File: src/rtl/multicycle_controller_if.sv
`default_nettype none
// +--------------------------------------------------------------------+
// | multicycle_controller_if                                           |
// | Shared instruction/data memory port: request/ready handshake.      |
// | Revision: 1.0                                                      |
// +--------------------------------------------------------------------+
interface multicycle_controller_if #(
  parameter int XLEN = 32
);
  logic            mem_req;
  logic            mem_wen;
  logic [XLEN-1:0] mem_addr;
  logic [2:0]      mem_func3;
  logic [XLEN-1:0] mem_rdata;
  logic            mem_ready;

  modport master (
    output mem_req, mem_wen, mem_addr, mem_func3,
    input  mem_rdata, mem_ready
  );

  modport slave (
    input  mem_req, mem_wen, mem_addr, mem_func3,
    output mem_rdata, mem_ready
  );
endinterface
`default_nettype wire

File: src/rtl/multicycle_controller.sv
`default_nettype none
// +--------------------------------------------------------------------+
// | multicycle_controller                                              |
// | FETCH/EXECUTE/MEMORY/TRAP sequencer owning PC, IR and instret.     |
// | Option: MULTICYCLE_CTRL_MISALIGN_TRAP_EN enables alignment traps.  |
// | Revision: 1.0                                                      |
// +--------------------------------------------------------------------+
module multicycle_controller #(
  parameter int              XLEN     = 32,
  parameter logic [XLEN-1:0] RESET_PC = {XLEN{1'b0}},
  parameter int              CNT_W    = 32
) (
  input  wire logic                clk,
  input  wire logic                rst,
  multicycle_controller_if.master  mem,
  input  wire logic [1:0]          action_type,
  input  wire logic [2:0]          func3,
  input  wire logic [XLEN-1:0]     immediate,
  input  wire logic [XLEN-1:0]     rs1_data,
  input  wire logic [XLEN-1:0]     pc_next,
  output logic                     reg_wen,
  output logic [XLEN-1:0]          pc,
  output logic [XLEN-1:0]          instruction,
  output logic [CNT_W-1:0]         instret,
  output logic                     trap
);

  localparam logic [1:0] ACT_STORE  = 2'd0;
  localparam logic [1:0] ACT_LOAD   = 2'd1;
  localparam logic [1:0] ACT_BRANCH = 2'd2;
  localparam logic [1:0] ACT_JAL    = 2'd3;
  localparam logic [2:0] FUNC3_WORD = 3'b010;
  localparam logic [CNT_W-1:0] CNT_ONE = {{(CNT_W-1){1'b0}}, 1'b1};

  typedef enum logic [1:0] {
    S_FETCH   = 2'd0,
    S_EXECUTE = 2'd1,
    S_MEMORY  = 2'd2,
    S_TRAP    = 2'd3
  } state_t;

  state_t            state_q, state_d;
  logic [XLEN-1:0]   pc_q, pc_d;
  logic [XLEN-1:0]   instruction_q, instruction_d;
  logic [CNT_W-1:0]  instret_q, instret_d;

  logic              req_c;
  logic              wen_c;
  logic [XLEN-1:0]   addr_c;
  logic [2:0]        func3_c;
  logic              reg_wen_c;

  logic [XLEN-1:0]   eff_addr;
  logic              is_mem_op;
  logic              bad_data_addr;
  logic              bad_pc_next;

  assign eff_addr  = rs1_data + immediate;
  assign is_mem_op = (action_type == ACT_STORE) || (action_type == ACT_LOAD);

`ifdef MULTICYCLE_CTRL_MISALIGN_TRAP_EN
  assign bad_data_addr = ((func3[1:0] == 2'b01) && eff_addr[0]) ||
                         ((func3[1:0] == 2'b10) && (eff_addr[1:0] != 2'b00));
  assign bad_pc_next   = (pc_next[1:0] != 2'b00);
`else
  assign bad_data_addr = 1'b0;
  assign bad_pc_next   = 1'b0;
`endif

  always_comb begin
    state_d       = state_q;
    pc_d          = pc_q;
    instruction_d = instruction_q;
    instret_d     = instret_q;
    req_c         = 1'b0;
    wen_c         = 1'b0;
    addr_c        = pc_q;
    func3_c       = FUNC3_WORD;
    reg_wen_c     = 1'b0;

    case (state_q)
      S_FETCH: begin
        req_c = 1'b1;
        if (mem.mem_ready) begin
          instruction_d = mem.mem_rdata;
          state_d       = S_EXECUTE;
        end
      end
      S_EXECUTE: begin
        if (is_mem_op) begin
          state_d = bad_data_addr ? S_TRAP : S_MEMORY;
        end else if (bad_pc_next) begin
          state_d = S_TRAP;
        end else begin
          pc_d      = pc_next;
          instret_d = instret_q + CNT_ONE;
          reg_wen_c = (action_type == ACT_JAL);
          state_d   = S_FETCH;
        end
      end
      S_MEMORY: begin
        // Address and size derive from the held instruction, so they stay
        // constant for the whole wait period without extra registers.
        req_c   = 1'b1;
        wen_c   = (action_type == ACT_STORE);
        addr_c  = eff_addr;
        func3_c = func3;
        if (mem.mem_ready) begin
          pc_d      = pc_next;
          instret_d = instret_q + CNT_ONE;
          reg_wen_c = (action_type == ACT_LOAD);
          state_d   = S_FETCH;
        end
      end
      S_TRAP: begin
        state_d = S_TRAP;
      end
      default: begin
        state_d = S_FETCH;
      end
    endcase
  end

  always_ff @(posedge clk) begin
    if (rst) begin
      state_q       <= S_FETCH;
      pc_q          <= RESET_PC;
      instruction_q <= {XLEN{1'b0}};
      instret_q     <= {CNT_W{1'b0}};
    end else begin
      state_q       <= state_d;
      pc_q          <= pc_d;
      instruction_q <= instruction_d;
      instret_q     <= instret_d;
    end
  end

  // Strobes are masked during reset so an abandoned request drops at once.
  assign mem.mem_req   = req_c & ~rst;
  assign mem.mem_wen   = wen_c & ~rst;
  assign mem.mem_addr  = addr_c;
  assign mem.mem_func3 = func3_c;
  assign reg_wen       = reg_wen_c & ~rst;

  assign pc          = pc_q;
  assign instruction = instruction_q;
  assign instret     = instret_q;

`ifdef MULTICYCLE_CTRL_MISALIGN_TRAP_EN
  assign trap = (state_q == S_TRAP);
`else
  assign trap = 1'b0;
`endif

endmodule
`default_nettype wire

File: src/flat_wrapper.sv
// flat-port wrapper written by rule: the top's interface ports become plain ports
module multicycle_controller_flat 
#(
  parameter int              XLEN     = 32,
  parameter logic [XLEN-1:0] RESET_PC = {XLEN{1'b0}},
  parameter int              CNT_W    = 32
)
  (clk, rst, action_type, func3, immediate, rs1_data, pc_next, reg_wen, pc, instruction, instret, trap, mem_mem_req, mem_mem_wen, mem_mem_addr, mem_mem_func3, mem_mem_rdata, mem_mem_ready);
  multicycle_controller_if #(.XLEN(XLEN)) mem_i ();
  input  wire logic clk;
  input  wire logic rst;
  input  wire logic [1:0] action_type;
  input  wire logic [2:0] func3;
  input  wire logic [XLEN-1:0] immediate;
  input  wire logic [XLEN-1:0] rs1_data;
  input  wire logic [XLEN-1:0] pc_next;
  output logic reg_wen;
  output logic [XLEN-1:0] pc;
  output logic [XLEN-1:0] instruction;
  output logic [CNT_W-1:0] instret;
  output logic trap;
  output wire logic [$bits(mem_i.mem_req)-1:0] mem_mem_req;
  output wire logic [$bits(mem_i.mem_wen)-1:0] mem_mem_wen;
  output wire logic [$bits(mem_i.mem_addr)-1:0] mem_mem_addr;
  output wire logic [$bits(mem_i.mem_func3)-1:0] mem_mem_func3;
  input wire logic [$bits(mem_i.mem_rdata)-1:0] mem_mem_rdata;
  input wire logic [$bits(mem_i.mem_ready)-1:0] mem_mem_ready;
  assign mem_mem_req = mem_i.mem_req;
  assign mem_mem_wen = mem_i.mem_wen;
  assign mem_mem_addr = mem_i.mem_addr;
  assign mem_mem_func3 = mem_i.mem_func3;
  assign mem_i.mem_rdata = mem_mem_rdata;
  assign mem_i.mem_ready = mem_mem_ready;
  multicycle_controller #(.XLEN(XLEN), .RESET_PC(RESET_PC), .CNT_W(CNT_W)) u_core (.clk(clk), .rst(rst), .mem(mem_i), .action_type(action_type), .func3(func3), .immediate(immediate), .rs1_data(rs1_data), .pc_next(pc_next), .reg_wen(reg_wen), .pc(pc), .instruction(instruction), .instret(instret), .trap(trap));
endmodule
File: config.mk
export PLATFORM = asap7
export DESIGN_NAME = multicycle_controller_flat
export DESIGN_NICKNAME = d
export VERILOG_FILES = /design/src/rtl/multicycle_controller_if.sv /design/src/rtl/multicycle_controller.sv /design/src/flat_wrapper.sv
export SDC_FILE = /design/constraint.sdc
export NUM_CORES = 1
export LEC_CHECK = 0
export ABC_AREA = 1
export BUFFER_PORTS_ARGS = -buffer_cell BUFx4_ASAP7_75t_R
export CORE_ASPECT_RATIO = 0.6
export CORE_MARGIN = 0.75
export CORE_UTILIZATION = 48
export CORNER = TC
export DETAILED_ROUTE_END_ITERATION = 7
export PLACE_DENSITY = 0.79
export SYNTH_ARGS = -nofsm -noshare
export SYNTH_HDL_FRONTEND = slang
export SYNTH_SLANG_ARGS = --single-unit
File: constraint.sdc
# times in ps, capacitances in fF
create_clock -name clk -period 779 [get_ports clk]
set_input_delay 77.9 -clock clk [delete_from_list [all_inputs] [get_ports clk]]
set_output_delay 77.9 -clock clk [all_outputs]
set_load 1 [all_outputs]
==> metrics, run 1 <==
CTS clk-pin slew, worst paths 34 ps; area of the multi-input gates 81.5 um2; Worst Path Required 701 ps; CTS tree done; Placed Instances 1398; detailed-route wire length 3150 um; IO Pins 271; latest clock arrival within the worst-skew pair 70 ps; htree depth 3; Row Count 45; worst hold slack 31.8 ps; power per cell area 2880 mW/mm2; DP HPWL 2580 um; Clock Skews 5.55 ps; Crit Path Category flop to output port; Max stage delay cell, worst path DFFHQNx1; fin worst setup slack 183 ps; pre-CTS WS 259 ps; vias 10061; Net Count, Synth 1212; share of layout cells above drive strength 1 0.394; RSZ-0062 raised after global routing false; vias in the first global route 9218; leakage power 140 nW; clk buf depth 2; # diodes 0; synth unique cells 35; status completed; Critical Path Max Stage Delay 124 ps; FF-to-FF setup slack 325 ps; final period demand of the worst path 596 ps; Post-Syn Area 121 um2; Reg2Reg Depth 8; fin. max-slew vios 0; cell family with most CP delay buffers and inverters; Worst R2R Start u_core.state_q[0]; Yosys reg bits 98; GPL Wtd Cong 0.604; CTS resizes 0; endpoints failing setup 0; PortBufs 269; Final nets 1456; crit path max fanout 43; Fmax achieved 1.68 GHz; CP Capture Type output port; Startpoint Class flop; Worst slew margin 0.289; Routed Antenna Nets 0; gr usage total 0.124; Bufs and invs on worst path 4; die area 304 um2; core area 249 um2; Syn. warnings 1; global-route wire length before repair 4810 um; worst reg2reg path endpoint u_core.instret[4]; Mapped Avg Cell Area 0.113 um2; Detailed Route Iter0 Violations 118; cells along the critical path INVx5, NOR2x2, BUFx3, INVx1, NOR2x1, AO21x1, BUFx4; worst slew pin tran 227 ps; largest net degree at the start of global routing 54; P&R area growth vs syn 24.5%; CTS sink count 98; register area 28.6 um2; worst hold start pc_next[20]; maximum vdd drop 0.00129 V; postcts setup bufs 0; # fillers 1371; DR pass1 iterations 4; MaxCap Viol Count 0; TritonCTS buffer count 9; clk root buf BUFx4; Syn Inst Count 1075; DIE WIDTH 22.0 um; period utilization 0.765; Starting Density 0.488; GRT Residual Overflow 0; vias per cell 7.12; # DRC 0; WHS Path Cells 2; Hold Path End u_core.pc[20]; hold-fix buffers at CTS 0; WL/cell 2.22 um; Non-Filler Instances 1414; beginning of the critical path u_core.state_q[0]; worst hold-check path type primary input to flop; final hold viol count 0; die height 13.8 um; setup TNS 0 ps; Critical Path AT 518 ps; Seq/Total Area, Yosys 0.236; Final Core Density 0.607
flip-flops by register name, indices dropped and copies added, names as in the netlist:
register            count
u_core.instret         32
u_core.instruction     32
u_core.pc              32
u_core.state_q          2
layout by cell type (no fill, tap or decap), types with 2 or more instances in the layout:
cell type / count
CKINVDCx6p67: 2
NOR2x2: 2
NAND2x1: 123
BUFx4: 278
AND2x2: 20
AND4x1: 5
OA211x2: 38
OR4x1: 34
OA21x2: 77
AND3x1: 24
AOI21x1: 69
NOR3x1: 14
AO21x1: 49
XOR2x2: 50
NAND3x2: 2
NAND3x1: 2
AOI211x1: 5
INVx1: 177
BUFx3: 3
INVx5: 3
INVx2: 3
OR3x1: 5
XNOR2x2: 27
OR2x2: 9
DFFHQNx1: 98
OAI21x1: 74
NOR2x1: 120
worst register-to-register path, delay by kind of cell, from the launching register on:
family          cells  stage delay [ps]
buf+inv             2              122
simple gates        5              183
flops               1              124
compound gates      1               12
how the worst max path moves through the flow:
stage | cells past startpoint | endpoint | slack, ps
after floorplan | 10 | mem_mem_addr[14] | 399
final | 7 | mem_mem_addr[1] | 183
after global routing | 7 | mem_mem_addr[1] | 159
after CTS | 7 | mem_mem_addr[1] | 174
after detailed placement | 7 | mem_mem_addr[1] | 259
after global placement | 7 | mem_mem_addr[1] | 261
metal layers:
metal / track usage / wire length (um) / vias to the layer above
M4: 0.0628 / 492 / 153
M3: 0.195 / 1200 / 713
M7: 0 / 0 / -
M1: - / - / 3977
M2: 0.331 / 1340 / 5218
M5: 0.0269 / 112 / 0
M6: 0 / 0 / 0
stage by stage:
| step | power (mW) | cell area (um2) |
|---|---|---|
| after floorplan | 0.285 | 121 |
| after global placement | 0.340 | 148 |
| after detailed placement | 0.341 | 148 |
| after CTS | 0.436 | 151 |
| after global routing | 0.448 | 151 |
| final | 0.435 | 151 |
where the power goes:
group	total [mW]	switching [mW]	leakage, nW	internal [mW]
registers	0.162	0.00411	21.8	0.158
clock network	0.0994	0.0601	2.63	0.0393
logic	0.173	0.0861	115	0.0867
total	0.435	0.150	140	0.284
logic make-up (layout without fill, tap and decap cells):
family                     after synthesis  after routing  synth area share
AOI/OAI and AO/OA                      314            314             0.285
adders and majority gates                1              1           0.00168
xor gates and xnor gates                77             77             0.102
other                                    1              1          0.000361
buffers and inverters                  220            469            0.0916
and+or+nand+nor                        364            364             0.284
DFF                                     98             98             0.236
synthesized netlist by cell type:
cell	count	area, um2
OR3x1	5	0.437
NAND3x1	2	0.321
OR2x2	9	0.787
OAI21x1	74	8.63
INVx1	178	7.79
OR4x1	34	3.47
NOR3x1	14	2.25
BUFx2	37	2.70
TIELOx1	1	0.0437
AO31x2	1	0.233
AOI21x1	69	8.05
INVx2	2	0.117
OAI22x1	1	0.146
AND3x1	24	2.10
BUFx12f	1	0.262
BUFx6f	1	0.146
INVx5	1	0.102
XOR2x2	50	8.02
AND2x4	1	0.146
AND4x1	5	0.510
NOR2x1	120	10.5
NAND3x2	2	0.583
AND5x1	1	0.117
NOR3x2	1	0.292
NAND2x1	123	10.8
DFFHQNx1	98	28.6
OA21x2	77	7.86
OA211x2	38	4.43
NOR2x2	2	0.292
NAND2x2	1	0.146
FAx1	1	0.204
AOI211x1	5	0.875
XNOR2x2	27	4.33
AND2x2	20	1.75
AO21x1	49	4.29
final cells by class:
class                   instances  area share
multi-input cells             756       0.540
clock inverters                 6     0.00724
tie cells                       1    0.000290
clock buffers                  10     0.00898
repair buffers                272       0.184
inverters                     181      0.0531
well taps                      90      0.0174
flip-flops and latches         98       0.189
No activity file was read; power rests on OpenSTA's default activity.
==> inputs of run 2 (changes only) <==
==> constraint.sdc (replaced) <==
# times in ps, capacitances in fF
create_clock -name clk -period 580 [get_ports clk]
set_input_delay 58 -clock clk [delete_from_list [all_inputs] [get_ports clk]]
set_output_delay 58 -clock clk [all_outputs]
set_load 1 [all_outputs]
==> run 2 against run 1 <==
- utilization is 0.053 points higher
- highest routed layer unchanged
- cell count is 0.14% higher
- power is 35% higher
- critical endpoint unchanged
- largest power group unchanged
- routed wire length is 1.0% higher
- via count is 1.9% higher
- clock power is 34% higher
==> metrics, run 2 (synthesis gave the netlist of run 1 again) <==
status completed; Starting Density 0.488 (unchanged); wl on M2 1340 um (-0.30%); PortBufs 269 (unchanged); die area 304 um2 (unchanged); final period demand of the worst path 515 ps; final hold viol count 0 (unchanged); hold-fix buffers at CTS 0 (unchanged); # DRC 0 (unchanged); RSZ-0062 raised after global routing false; global-route wire length before repair 4830 um (+0.50%); period utilization 0.888; worst hold start pc_next[18]; Worst R2R Start u_core.state_q[0]; leakage power 140 nW (+0.22%); pre-CTS WS 150 ps (-109 ps); Worst slew margin 0.308 (+0.0190); Critical Path Max Stage Delay 99 ps (-24 ps); gr usage total 0.125 (+0.00104); total power 585 uW (+35%); post-route cell area 151 um2 (about the same); Startpoint Class flop; vias per cell 7.24 (+1.8%); maximum vdd drop 0.00195 V (+51%); share of layout cells above drive strength 1 0.394 (+0.000915); Row Count 45 (unchanged); TritonCTS buffer count 9 (unchanged); Switching Power 199 uW (+33%); IO Pins 271 (unchanged); DIE WIDTH 22.0 um (unchanged); Clock power frac 0.228 (about the same); sequential share of power 0.372 (about the same); clk buf depth 2 (unchanged); most frequent cells in the layout 278 x BUFx4, 177 x INVx1, 123 x NAND2x1; M3 wire len 1210 um (+1.1%); commonest non-fill, non-tap cell in the layout BUFx4; detailed-route wire length 3180 um (+1.0%); GRT Residual Overflow 0 (unchanged); Clock Skews 5.72 ps (+0.165 ps); sw frac 0.341 (-0.00530); # fillers 1345 (-1.9%); register area 28.6 um2 (unchanged); power per cell area 3870 mW/mm2 (+34%); Reg2Reg Depth 9 (+1); combinational fraction of design power 0.400 (+0.002); Max stage delay cell, worst path INVx1; FF-to-FF setup slack 192 ps (-133 ps); GPL Wtd Cong 0.600 (-0.79%); WL/cell 2.24 um (+0.87%); CTS tree done; Detailed Route Iter0 Violations 145 (+23%); DP HPWL 2580 um (about the same); CTS clk-pin slew, worst paths 33 ps (-2 ps); instance area at placement 149 um2 (+0.12%); worst slew pin tran 221 ps (-6.09 ps); CP Capture Type output port; Worst Path Required 522 ps (-179 ps); MaxCap Viol Count 0 (unchanged); M4 WL 517 um (+5.1%); die height 13.8 um (unchanged); crit path max fanout 43 (unchanged); Fmax achieved 1.94 GHz; Hold Path End u_core.pc[18]; Final nets 1458 (+0.14%); CTS sink count 98 (unchanged); area of the multi-input gates 81.5 um2 (unchanged); core area 249 um2 (unchanged); vias in the first global route 9195 (-0.25%); largest net degree at the start of global routing 53 (-1.9%); fin worst setup slack 64.7 ps (-119 ps); clk root buf BUFx4; setup TNS 0 ps (unchanged); vias 10253 (+1.9%); Pint 385 uW (+36%); htree depth 3 (unchanged); worst reg2reg path endpoint u_core.instret[21]; fin. max-slew vios 0 (unchanged); DR pass1 iterations 4 (unchanged); # diodes 0 (unchanged); Critical Path AT 457 ps (-61 ps); cells along the critical path INVx5, NOR2x2, BUFx3, INVx1, NOR2x1, AO21x1, BUFx4; Final Core Density 0.608 (about the same); CTS resizes 0 (unchanged); Crit Path Category flop to output port; latest clock arrival within the worst-skew pair 72 ps (+2 ps); P&R area growth vs syn 24.6% (about the same); WHS Path Cells 2 (unchanged); worst hold-check path type primary input to flop; postcts setup bufs 0 (unchanged); Routed Antenna Nets 0 (unchanged); endpoints failing setup 0 (unchanged)
run 2: cell types whose count changed in the layout (fill, tap and decap cells not counted):
cell | before | now
INVx5 | 3 | 2
CKINVDCx5p33 | 0 | 1
CKINVDCx8 | 0 | 1
CKINVDCx6p67 | 2 | 0
INVx6 | 1 | 0
BUFx3 | 3 | 5
BUFx4f | 0 | 2
run 2: power groups by stage:
stage | Clock (mW) | Combinational (mW) | Sequential [mW]
final | 0.133 | 0.234 | 0.217
after floorplan | 0 | 0.157 | 0.225
after CTS | 0.135 | 0.234 | 0.217
after detailed placement | 0 | 0.233 | 0.226
after global routing | 0.142 | 0.244 | 0.218
after global placement | 0 | 0.232 | 0.226
run 2: worst max-delay path by stage:
stage / cells after the start / to / slack, ps / from
finish: 7 / mem_mem_addr[1] / 65 / u_core.state_q[0]
global placement: 7 / mem_mem_addr[1] / 156 / u_core.state_q[0]
detailed placement: 7 / mem_mem_addr[1] / 150 / u_core.state_q[0]
global route: 7 / mem_mem_addr[1] / 44 / u_core.state_q[0]
CTS: 7 / mem_mem_addr[1] / 64 / u_core.state_q[0]
floorplan: 10 / mem_mem_addr[14] / 240 / immediate[0]
run 2: critical path: cells and delay by family (launching register included):
kind / cells / cell delay (ps)
buffers and inverters: 4 / 223
AOI/OAI and AO/OA: 1 / 26
DFF: 1 / 71
and+or+nand+nor: 2 / 47
run 2: per-layer routing:
metal / vias up / global-route usage / share of wire
M7: - / 0 / 0
M3: 755 / 0.192 / 0.38
M1: 3981 / - / -
M2: 5352 / 0.336 / 0.42
M5: 0 / 0.0273 / 0.035
M6: 0 / 0 / 0
M4: 165 / 0.0664 / 0.16
run 2: per-stage QoR:
step,hold slack (ps),cells
finish,12.0,1416
global route,4.92,1416
CTS,8.61,1416
detailed placement,53.5,1400
global placement,53.0,1400
floorplan,51.4,1075
run 2: layout make-up:
type / instances / share of cell area
multi-input combinational: 756 / 0.540
sequential: 98 / 0.189
timing repair buffer: 274 / 0.185
inverter: 181 / 0.0531
tap: 90 / 0.0174
clock buffer: 12 / 0.0105
clock inverter: 4 / 0.00540
tie: 1 / 0.000290
==> inputs of run 3 (changes only) <==
--- a/config.mk
+++ b/config.mk
@@ -12,6 +12,7 @@
 export CORE_UTILIZATION = 48
 export CORNER = TC
 export DETAILED_ROUTE_END_ITERATION = 7
+export GPL_TIMING_DRIVEN = 0
 export PLACE_DENSITY = 0.79
 export SYNTH_ARGS = -nofsm -noshare
 export SYNTH_HDL_FRONTEND = slang
==> run 3 against run 2 <==
- power increased by 0.79%
- non-clock buffer count increased by 34
- critical endpoint is now mem_mem_addr[14]
- die area unchanged
- critical path type is now primary input to output port
- combinational power increased by 2%
- global-route usage increased by 0.44 points
- largest power group unchanged
- clock skew decreased by 0.62 ps
- largest cell class unchanged
==> metrics, run 3 (synthesis gave the netlist of run 1 again) <==
status completed; Final nets 1492 (+2.3%); sw frac 0.327 (-0.0139); IO Pins 271 (unchanged); final hold viol count 0 (unchanged); share of layout cells above drive strength 1 0.408 (+0.0135); GRT Residual Overflow 0 (unchanged); most frequent cell on the critical path NAND2x1; Critical Path AT 366 ps (-91 ps); DP HPWL 2790 um (+8.1%); worst reg2reg path endpoint u_core.instret[21]; vias per cell 7.22 (-0.27%); GR Util M4 0.0635 (-0.00294); cell family with most CP delay simple AND/OR/NAND/NOR gates; RSZ-0062 raised after global routing false; worst hold-check path type primary input to flop; Placed Instances 1434 (+2.4%); FF-to-FF setup slack 233 ps (+41 ps); Worst Path Required 522 ps (about the same); Worst R2R Start u_core.state_q[0]; clk buf depth 2 (unchanged); PortBufs 269 (unchanged); detailed-route wire length 3280 um (+3.3%); GPL Wtd Cong 0.603 (+0.50%); Worst slew margin 0.639 (+0.330); Switching Power 193 uW (-3.3%); Hold Path End u_core.pc[10]; # fillers 1374 (+2.2%); vias 10456 (+2.0%); core area 249 um2 (unchanged); Detailed Route Iter0 Violations 166 (+14%); Fmax achieved 2.36 GHz (+21%); P&R area growth vs syn 26.5%; vias in the first global route 9644 (+4.9%); Starting Density 0.488 (unchanged); Routed Antenna Nets 0 (unchanged); instance area at placement 151 um2 (+1.8%); final period demand of the worst path 424 ps (-91.1 ps); hold-fix buffers at CTS 0 (unchanged); CTS tree done; period utilization 0.731 (-0.157); setup TNS 0 ps (unchanged); maximum vdd drop 0.00163 V (-17%); TritonCTS buffer count 9 (unchanged); Critical Path Max Stage Delay 40 ps (-60 ps); CTS resizes 0 (unchanged); CP Capture Type output port; WL/cell 2.27 um (+1.1%); Startpoint Class primary input; latest clock arrival within the worst-skew pair 69 ps (-3 ps); GRT Max-Usage Layer M2; gr usage total 0.130 (+0.00438); # DRC 0 (unchanged); global-route wire length before repair 5000 um (+3.5%); die height 13.8 um (unchanged); cells along the critical path BUFx4, NAND2x1, INVx1, FAx1, NOR2x1, NAND2x1, AOI21x1, NAND2x1, NAND2x1, XOR2x2, AO21x1, BUFx4; largest net degree at the start of global routing 16 (-70%); Clock Skews 5.10 ps (-0.616 ps); WHS Path Cells 2 (unchanged); MaxCap Viol Count 0 (unchanged); Row Count 45 (unchanged); crit path max fanout 3 (-93%); # diodes 0 (unchanged); combinational fraction of design power 0.405 (+0.005); endpoints failing setup 0 (unchanged); Pint 397 uW (+2.9%); fin. max-slew vios 0 (unchanged); Crit Path Category primary input to output port; die area 304 um2 (unchanged); M2 Use GR 0.344 (+0.00806); Clock power frac 0.227 (about the same); most frequent cells in the layout 278 x BUFx4, 178 x INVx1, 123 x NAND2x1; Non-Filler Instances 1448 (+2.3%); sequential share of power 0.368 (-0.004); Max stage delay cell, worst path FAx1; postcts setup bufs 0 (unchanged); htree depth 3 (unchanged); Reg2Reg Depth 12 (+3); power per cell area 3840 mW/mm2 (-0.70%); commonest non-fill, non-tap cell in the layout BUFx4; CTS sink count 98 (unchanged); Bufs and invs on worst path 3 (-1); total power 589 uW (+0.79%); worst slew pin tran 116 ps (-106 ps); worst hold start pc_next[10]; DIE WIDTH 22.0 um (unchanged); GR Util M3 0.206 (+0.0142); CTS clk-pin slew, worst paths 30 ps (-3 ps); DR pass1 iterations 4 (unchanged); leakage power 144 nW (+2.7%); clk root buf BUFx4; post-route cell area 153 um2 (+1.5%)
## run 3: cell count changes in the layout (fill, tap and decap cells not counted), sizes merged
cell / previous run / this run
CKINVDC: 2 / 0
BUF: 286 / 319
INV: 183 / 184
## run 3: worst reg2reg max path, stage by stage (launching register included)
cell and delay [ps]:
DFFHQNx1 57, BUFx6f 26, INVx5 16, NOR2x2 26, NAND2x2 25, AND2x4 23, BUFx12f 19, NOR3x2 35
NAND3x2 37, INVx2 15, NAND2x1 17, AND2x2 23, AND2x2 19
## run 3: metal layers
metal  wire length (um)  share of wire
M7                    0              0
M6                    0              0
M5                  113          0.034
M4                  529           0.16
M3                 1260           0.38
M2                 1380           0.42
## run 3: worst max-delay path by stage
stage / depth (start not counted) / slack [ps] / to / from
2_1_floorplan: 10 / 240 / mem_mem_addr[14] / immediate[0]
6_report: 12 / 156 / mem_mem_addr[14] / immediate[0]
5_1_grt: 12 / 139 / mem_mem_addr[14] / immediate[0]
4_1_cts: 12 / 157 / mem_mem_addr[14] / immediate[0]
3_5_place_dp: 12 / 158 / mem_mem_addr[14] / immediate[0]
3_3_place_gp: 12 / 161 / mem_mem_addr[14] / immediate[0]
## run 3: final cells by class
cell class	instances	area (um2)	area share
clock inverters	3	0.219	0.00143
plain buffers	39	3.11	0.0203
tie cells	1	0.0437	0.000285
multi-input cells	756	81.5	0.532
flip-flops and latches	98	28.6	0.186
well taps	90	2.62	0.0171
repair buffers	269	27.5	0.179
inverters	181	8.00	0.0522
clock buffers	11	1.79	0.0117
## run 3: power groups by stage
stage / sequential (mW) / clock (mW) / combinational (mW)
4_1_cts: 0.217 / 0.135 / 0.238
3_5_place_dp: 0.226 / 0 / 0.237
3_3_place_gp: 0.226 / 0 / 0.236
5_1_grt: 0.218 / 0.141 / 0.248
2_1_floorplan: 0.225 / 0 / 0.157
6_report: 0.217 / 0.134 / 0.239
## run 3: per-stage QoR
step	hold WS, ps	setup slack (ps)	utilization
after detailed placement	53.8	158	0.609
final	14.8	156	0.617
after floorplan	51.4	240	-
after global routing	10.4	139	0.617
after CTS	14.2	157	0.617
after global placement	53.2	161	0.609
